===== src/rtl/ooo_pkg.sv =====
// rtl/ooo_pkg.sv - shared widths and entry types for the out-of-order core
package ooo_pkg;

  localparam int RS_ENTRIES_DEF     = 8;
  localparam int ROB_ADDR_WIDTH_DEF = 4;
  localparam int OP_WIDTH_DEF       = 4;
  localparam int CDB_PORTS_DEF      = 2;
  localparam int DATA_WIDTH         = 32;

  typedef logic [ROB_ADDR_WIDTH_DEF-1:0] rob_tag_t;
  typedef logic [OP_WIDTH_DEF-1:0]       op_t;
  typedef logic [DATA_WIDTH-1:0]         data_t;

  // One source operand: either holds its value or waits on a producer tag
  typedef struct packed {
    logic     ready;
    rob_tag_t tag;
    data_t    value;
  } rs_src_t;

  typedef struct packed {
    logic     valid;
    op_t      op;
    rs_src_t  src1;
    rs_src_t  src2;
    rob_tag_t dest_tag;
  } rs_entry_t;

endpackage


===== src/rtl/rs_age_matrix.sv =====
// rtl/rs_age_matrix.sv - dispatch-order age matrix with oldest-ready grant
module rs_age_matrix
  import ooo_pkg::*;
#(
  parameter int ENTRIES = RS_ENTRIES_DEF
) (
  input  logic               clock,
  input  logic               reset,
  input  logic               clear,
  input  logic [ENTRIES-1:0] alloc,
  input  logic [ENTRIES-1:0] free,
  input  logic [ENTRIES-1:0] req,
  output logic [ENTRIES-1:0] grant
);

  // older[i][j] set means slot i was dispatched before slot j
  logic [ENTRIES-1:0][ENTRIES-1:0] older;
  logic [ENTRIES-1:0]              blocked;

  // A new slot is younger than every other slot; freed slots drop their relations
  always_ff @(posedge clock) begin
    if (reset || clear) begin
      older <= '0;
    end else begin
      for (int i = 0; i < ENTRIES; i++) begin
        for (int j = 0; j < ENTRIES; j++) begin
          if (alloc[j] && (i != j)) begin
            older[i][j] <= 1'b1;
          end else if (alloc[i]) begin
            older[i][j] <= 1'b0;
          end else if (free[i] || free[j]) begin
            older[i][j] <= 1'b0;
          end
        end
      end
    end
  end

  // A requester is blocked when any older slot is also requesting
  always_comb begin
    blocked = '0;
    for (int i = 0; i < ENTRIES; i++) begin
      for (int j = 0; j < ENTRIES; j++) begin
        if ((j != i) && req[j] && older[j][i]) begin
          blocked[i] = 1'b1;
        end
      end
    end
  end

  assign grant = req & ~blocked;

endmodule


===== src/rtl/age_ordered_rs.sv =====
// rtl/age_ordered_rs.sv - age-ordered reservation station; RS_PERF_CNT_EN adds perf counters
module age_ordered_rs
  import ooo_pkg::*;
#(
  parameter int RS_ENTRIES     = RS_ENTRIES_DEF,
  parameter int ROB_ADDR_WIDTH = ROB_ADDR_WIDTH_DEF,
  parameter int OP_WIDTH       = OP_WIDTH_DEF,
  parameter int CDB_PORTS      = CDB_PORTS_DEF
) (
  input  logic                                     clock,
  input  logic                                     reset,
  input  logic                                     flush,
  input  logic                                     dispatch_valid,
  output logic                                     dispatch_ready,
  input  logic [OP_WIDTH-1:0]                      dispatch_op,
  input  logic [31:0]                              dispatch_src1_value,
  input  logic [31:0]                              dispatch_src2_value,
  input  logic                                     dispatch_src1_ready,
  input  logic                                     dispatch_src2_ready,
  input  logic [ROB_ADDR_WIDTH-1:0]                dispatch_src1_tag,
  input  logic [ROB_ADDR_WIDTH-1:0]                dispatch_src2_tag,
  input  logic [ROB_ADDR_WIDTH-1:0]                dispatch_dest_tag,
  input  logic [CDB_PORTS-1:0]                     cdb_valid,
  input  logic [CDB_PORTS-1:0][ROB_ADDR_WIDTH-1:0] cdb_tag,
  input  logic [CDB_PORTS-1:0][31:0]               cdb_data,
  output logic                                     issue_valid,
  input  logic                                     issue_ready,
  output logic [OP_WIDTH-1:0]                      issue_op,
  output logic [31:0]                              issue_src1_value,
  output logic [31:0]                              issue_src2_value,
  output logic [ROB_ADDR_WIDTH-1:0]                issue_dest_tag,
  output logic [$clog2(RS_ENTRIES+1)-1:0]          rs_count
`ifdef RS_PERF_CNT_EN
  ,
  output logic [31:0]                              perf_issue_cnt,
  output logic [31:0]                              perf_stall_cnt
`endif
);

  localparam int RS_CNT_W = $clog2(RS_ENTRIES+1);

  rs_entry_t             entries [RS_ENTRIES];
  rs_entry_t             new_entry;
  rs_src_t               src1_in;
  rs_src_t               src2_in;
  logic [RS_ENTRIES-1:0] valid_vec;
  logic [RS_ENTRIES-1:0] req_vec;
  logic [RS_ENTRIES-1:0] grant;
  logic [RS_ENTRIES-1:0] free_slot;
  logic [RS_ENTRIES-1:0] alloc_oh;
  logic [RS_ENTRIES-1:0] free_oh;
  logic                  slot_found;
  logic                  do_dispatch;
  logic                  do_issue;

  // Capture a broadcast result for a waiting operand; the lowest bus wins ties
  function automatic rs_src_t wake(input rs_src_t s);
    rs_src_t r;
    r = s;
    if (!s.ready) begin
      for (int p = CDB_PORTS - 1; p >= 0; p--) begin
        if (cdb_valid[p] && (rob_tag_t'(cdb_tag[p]) == s.tag)) begin
          r.ready = 1'b1;
          r.value = cdb_data[p];
        end
      end
    end
    return r;
  endfunction

  assign dispatch_ready = (rs_count < RS_CNT_W'(RS_ENTRIES));
  assign do_dispatch    = dispatch_valid && dispatch_ready && !flush;
  assign issue_valid    = (|req_vec) && !flush;
  assign do_issue       = issue_valid && issue_ready;
  assign free_oh        = grant & {RS_ENTRIES{do_issue}};
  assign alloc_oh       = free_slot & {RS_ENTRIES{do_dispatch}};

  // Occupancy and readiness per slot from registered state only
  always_comb begin
    valid_vec = '0;
    req_vec   = '0;
    for (int i = 0; i < RS_ENTRIES; i++) begin
      valid_vec[i] = entries[i].valid;
      req_vec[i]   = entries[i].valid && entries[i].src1.ready && entries[i].src2.ready;
    end
  end

  // Lowest-index empty slot receives the next dispatch
  always_comb begin
    free_slot  = '0;
    slot_found = 1'b0;
    for (int i = 0; i < RS_ENTRIES; i++) begin
      if (!valid_vec[i] && !slot_found) begin
        free_slot[i] = 1'b1;
        slot_found   = 1'b1;
      end
    end
  end

  // Build the incoming entry, letting same-cycle broadcasts wake its operands
  always_comb begin
    src1_in.ready      = dispatch_src1_ready;
    src1_in.tag        = rob_tag_t'(dispatch_src1_tag);
    src1_in.value      = dispatch_src1_value;
    src2_in.ready      = dispatch_src2_ready;
    src2_in.tag        = rob_tag_t'(dispatch_src2_tag);
    src2_in.value      = dispatch_src2_value;
    new_entry.valid    = 1'b1;
    new_entry.op       = op_t'(dispatch_op);
    new_entry.src1     = wake(src1_in);
    new_entry.src2     = wake(src2_in);
    new_entry.dest_tag = rob_tag_t'(dispatch_dest_tag);
  end

  // Entry storage: allocate, free on issue, and wake waiting operands
  always_ff @(posedge clock) begin
    for (int i = 0; i < RS_ENTRIES; i++) begin
      if (reset || flush) begin
        entries[i].valid <= 1'b0;
      end else if (alloc_oh[i]) begin
        entries[i] <= new_entry;
      end else begin
        if (free_oh[i]) begin
          entries[i].valid <= 1'b0;
        end
        if (entries[i].valid) begin
          entries[i].src1 <= wake(entries[i].src1);
          entries[i].src2 <= wake(entries[i].src2);
        end
      end
    end
  end

  // Occupancy count tracks dispatches in and issues out
  always_ff @(posedge clock) begin
    if (reset || flush) begin
      rs_count <= '0;
    end else begin
      rs_count <= rs_count + RS_CNT_W'(do_dispatch) - RS_CNT_W'(do_issue);
    end
  end

  rs_age_matrix #(
    .ENTRIES (RS_ENTRIES)
  ) u_age (
    .clock (clock),
    .reset (reset),
    .clear (flush),
    .alloc (alloc_oh),
    .free  (free_oh),
    .req   (req_vec),
    .grant (grant)
  );

  // Present the granted (oldest ready) entry on the issue port
  always_comb begin
    issue_op         = '0;
    issue_src1_value = '0;
    issue_src2_value = '0;
    issue_dest_tag   = '0;
    for (int i = 0; i < RS_ENTRIES; i++) begin
      if (grant[i]) begin
        issue_op         = OP_WIDTH'(entries[i].op);
        issue_src1_value = entries[i].src1.value;
        issue_src2_value = entries[i].src2.value;
        issue_dest_tag   = ROB_ADDR_WIDTH'(entries[i].dest_tag);
      end
    end
  end

`ifdef RS_PERF_CNT_EN
  // Issue handshakes and dispatch stall cycles; flush does not touch them
  always_ff @(posedge clock) begin
    if (reset) begin
      perf_issue_cnt <= '0;
      perf_stall_cnt <= '0;
    end else begin
      if (do_issue) begin
        perf_issue_cnt <= perf_issue_cnt + 32'd1;
      end
      if (dispatch_valid && !dispatch_ready) begin
        perf_stall_cnt <= perf_stall_cnt + 32'd1;
      end
    end
  end
`endif

endmodule


===== config.mk =====
export PLATFORM = ihp-sg13g2
export DESIGN_NAME = age_ordered_rs
export DESIGN_NICKNAME = d
export VERILOG_FILES = /design/src/rtl/ooo_pkg.sv /design/src/rtl/rs_age_matrix.sv /design/src/rtl/age_ordered_rs.sv
export SDC_FILE = /design/constraint.sdc
export NUM_CORES = 2
export LEC_CHECK = 0
export BUFFER_PORTS_ARGS = -buffer_cell sg13g2_buf_4
export CAP_MARGIN = 20
export CORE_UTILIZATION = 40
export DETAILED_ROUTE_END_ITERATION = 7
export SYNTH_ARGS = -nofsm -noshare
export SYNTH_HDL_FRONTEND = slang
export SYNTH_SLANG_ARGS = --single-unit

===== constraint.sdc =====
create_clock -name clock -period 1.9 [get_ports clock]
set_input_delay 0.095 -clock clock [delete_from_list [all_inputs] [get_ports clock]]
set_output_delay 0.095 -clock clock [all_outputs]
set_load 0.005 [all_outputs]

Word-level counts from Yosys, hierarchy flattened
Memory sizes are Yosys's and may differ from the RTL's.
Cells that the tools add are included.
- register bits: 60
- output and inout bits: 78
- logic and storage cells: 892
- memories kept: 1
- memory bits (writable): 664
- bits of input ports: 161
- bitwise gates (word level): 36
- equal/unequal tests: 36
- reduce and logical (&&, ||, !) cells: 191
- add/subtract/negate cells: 2
- magnitude comparators: 1
- multiplexer cells: 568
- memory list (memory ; words ; bits a word ; read ports ; clocked after Yosys merged registers in ; write ports ; RTL line ; RTL):
    entries ; 8 ; 83 ; 8 ; 0 ; 8 ; age_ordered_rs.sv:42 ; rs_entry_t entries [RS_ENTRIES];
- operator list (operator ; number):
    2-to-1 mux 32 bit ; 118
    2-to-1 mux 37 bit ; 16
    2-to-1 mux 1 bit ; 418
    == test 4 bit ; 36
    logical AND 1 bit ; 119
    nonzero test 3 bit ; 28
    2-to-1 mux 4 bit ; 16
    OR 1 bit ; 32
    logical OR 1 bit ; 29
    AND 8 bit ; 3
    logical NOT 1 bit ; 14
    inverter 8 bit ; 1
    OR reduction 8 bit ; 1
    adder 4 x 1 -> 4 bit ; 1
    < comparator 4 bit, second input constant ; 1
    subtractor 4 x 1 -> 4 bit ; 1

Logic depth before layout (Yosys ltp)
An unclocked memory read counts as a cell.
- word-level depth: 28
- mapped depth: 13
- depth with buffers taken out: 7

Cells and area by module
From an unflattened synthesis, not the netlist that was laid out.
- cell total of the unflattened synthesis: 6275
- area, all modules: 98855.4 um^2
- by module, submodules not included (module ; seq. area each (um^2) ; cells each ; times used ; area an instance (um^2)):
    age_ordered_rs ; 32724.5 ; 5987 ; 1 ; 93734.3
    rs_age_matrix ; 2743.4 ; 288 ; 1 ; 5121.1

Worst setup path before layout
Ideal clock, no wire load.
- kind: register to register
- start point: memory entries[0][82] in the netlist's numbering
- end point: memory entries[1][209] in the netlist's numbering
- cell stages (with the launch flop): 13
- buffers on the path: 5
- clock period less this slack: 1461 ps
- data arrival time: 1334 ps
- setup slack: 439 ps
- required time: 1773 ps
- library setup time: 127 ps
- cell sequence: dfrbpq_1 > buf_8 > nand3_1 > or4_1 > buf_4 > nor3_2 > and3_2 > buf_8 > or2_2 > buf_8 > buf_16 > o21ai_1 > o21ai_1
- RTL lines (item ; RTL line):
    start: declaration ; age_ordered_rs.sv:42

==> results.cfg <==
[sta]
finalHoldViolations = 0
fin_ws_ns = -0.384
max_slew_margin_pct = 85.4
drv_fanout = 1
tightest_slew_ns = 0.366
layout_min_cycle_time_ns = 2.28
setup_violations = 114
whs_ns = 0.0789
rsz0062_at_grt = yes
clock.fmax_mhz = 438
finalMaxSlewViolations = 0
fin_skew_ns = 0.0135
fin_crit_sh_pct = 120

[route]
via_count = 49200
detail-route-antenna-nets = 0
drtIter0Drc = 3888
wl_per_cell_um = 34.4
drcViolationCount = 0
dr_wl_metal3_mm = 123
wl_metal2_mm = 124
routed_wl_mm = 268
dr.pass1.iters = 5
metal4_length_mm = 20.4
avgViaCountPerCell = 6.33

[floorplan]
tap_cells = 0
rows = 124
start_util_pct = 40.4
floorplan.core_area_um2 = 221000
die_height_um = 508
dieArea_um2 = 258000
die_x_um = 508
io_pins = 239

[worst_setup_path]
crit_path_max_fanout = 8
cpPeakStageDelay_ns = 0.19
cpMaxStageDelayCell = dfrbpq_2
cpMostUsedCell = buf_1
worstPathArrival_ns = 2.50
endpoint_kind = flip-flop
critPathTopFamily = buffers and inverters
cp.required_ns = 2.12
crit_path_start_kind = flip-flop
worstSetupPathType = reg -> reg
path_buf_inv = 23

[logic_synthesis]
synth.top_cell.area_share_pct = 39.6
synth_area_per_cell_um2 = 14.4
yosys-top-cells-count = 1186 x o21ai_1, 1023 x nand2_1, 724 x dfrbpq_1, 491 x mux2_1, 374 x nand3_1
synth-seq-cells = 724
synth_top_area_cell = dfrbpq_1
yosysMostFrequentCell = o21ai_1
synthDistinctLibCells = 38
ys_seq_area_share_pct = 39.6
yosys_warnings = 1
synth_area_leaders = dfrbpq_1 40%, o21ai_1 12%, mux2_1 10%
synthesis.area_um2 = 89500
synthFlopType = dfrbpq_1
synthCells = 6201

[clock_network]
clkTransAtPathRegs_ns = 0.03
cts.sinks = 724
clk_path_buf_depth = 3
ctsHtreeMaxLevel = 4
insertion_delay_ns = 0.36
cts_root_buf = buf_16
cts_made_buffers = 108
cts_tree = built

[layout]
drive_gt1_share_pct = 14.1
syn2layout_area_growth_pct = 25.1
multi_input_area_um2 = 45800
fin_nets = 7931
fill_cells = 12800
n_antenna_cell = 0
regArea_um2 = 35500
postLayoutCoreUtil_pct = 50.6

[power_and_ir_drop]
p_per_area_nw_per_um2 = 344
ir_drop_uv = 15100
power_leakage_nw = 7590

[global_route]
globalRouteOverflowTotal = 0
grt_max_degree = 17
track_usage_pct = 13.0
grt_pass1_wl_mm = 380
grt_antenna_before_repair = 2
first_global_vias = 46800

[flow_run]
drv_cap = 0

[placement]
place_hpwl_mm = 210
gp_congestion = 0.531
port_buffers = 238

[outcome]
violations = fanout limit, setup timing
status = complete, but fails checks

[hold_path]
hold_path.class = in -> reg
==> logic make-up (layout without fill, tap and decap cells) <==
family | Yosys count | after routing | synth area share, %
AND/OR/NAND/NOR | 2283 | 2283 | 20.9
AO/OA/AOI/OAI | 1615 | 1615 | 16.8
buffers and inverters | 941 | 1791 | 10.3
flip-flops | 724 | 724 | 39.6
multiplexers | 491 | 491 | 9.96
XOR/XNOR | 146 | 146 | 2.37
other | 1 | 724 | 0.00811
==> final cells by class <==
| type | count | share of cell area, % |
|---|---|---|
| clock buffer | 113 | 4.58 |
| clock inverter | 1 | 0.00973 |
| inverter | 168 | 0.822 |
| multi-input combinational | 4535 | 40.9 |
| sequential | 724 | 31.7 |
| tie | 724 | 4.69 |
| timing repair buffer | 1509 | 17.3 |
==> through the flow <==
stage,cell area [um2],setup WS (ns),cells,total power [mW],setup TNS (ns)
3_3_place_gp,102000,-0.0963,7534,24.9,-1.92
2_1_floorplan,94700,0.439,6924,23.9,0
6_report,112000,-0.384,7774,38.5,-27.44
4_1_cts,110000,-0.306,7724,38.4,-17.95
5_1_grt,112000,-0.485,7774,39.4,-43.62
3_5_place_dp,102000,-0.300,7536,25.0,-4.50
==> power breakdown <==
| part | internal, mW | switching [mW] | total [mW] |
|---|---|---|---|
| sequential | 21.5 | 0.289 | 21.8 |
| combinational | 1.33 | 1.82 | 3.15 |
| clock | 8.64 | 4.90 | 13.5 |
| total | 31.5 | 7.01 | 38.5 |
==> metal layers <==
layer   share of wire (%)  global-route usage [%]
Metal4                7.6                   0.842
Metal5               0.23                  0.0105
Metal3                 46                    21.7
Metal2                 46                    30.1
==> what timing repair did <==
action | CTS | global route
endpoints found under the setup margin | 105 | 248
hold buffers | 35 | 0
setup buffers | 44 | 52
endpoints found under the hold margin | 95 | 0
resized for setup | 267 | 170
pin swaps | 183 | 112
==> worst reg2reg max path, stage delays in order, from the launching register on <==
cell,delay [ns]
dfrbpq_2,0.19
buf_1,0.07
buf_1,0.07
buf_1,0.08
buf_1,0.10
buf_1,0.09
buf_1,0.07
buf_1,0.07
buf_1,0.07
buf_1,0.06
buf_1,0.07
buf_1,0.08
buf_1,0.08
buf_1,0.08
buf_1,0.07
buf_1,0.07
buf_1,0.08
buf_1,0.07
buf_1,0.06
buf_2,0.08
inv_2,0.03
a21oi_2,0.07
buf_8,0.12
buf_8,0.10
buf_4,0.11
nand2_1,0.06
o21ai_1,0.04
==> cells in the final DEF, fill, tap and decap left out, drive strengths merged, types with 216 or more instances in the layout <==
cell	n
a21oi	273
o21ai	1186
tiehi	724
nand3	374
mux2	491
nand2b	341
nor2	216
dfrbpq	724
nand2	1023
buf	1587
==> registers in the layout, summed over array words and instances, names as in the netlist <==
register,count
entries,664
rs_count,4
u_age.older,56
==> path summary, 6_finish.rpt <==
path | start | endpoint | slack [ns] | depth (start not counted)
setup / recovery | entries[0][206] | entries[0][184] | -0.38 | 26
hold / removal | cdb_data[34] | entries[0][292] | 0.08 | 5
setup reg to reg | entries[0][206] | entries[0][184] | -0.38 | 26
hold reg to reg | entries[1][292] | entries[1][292] | 0.28 | 2
Note: power is estimated with default switching activity, not from simulation.
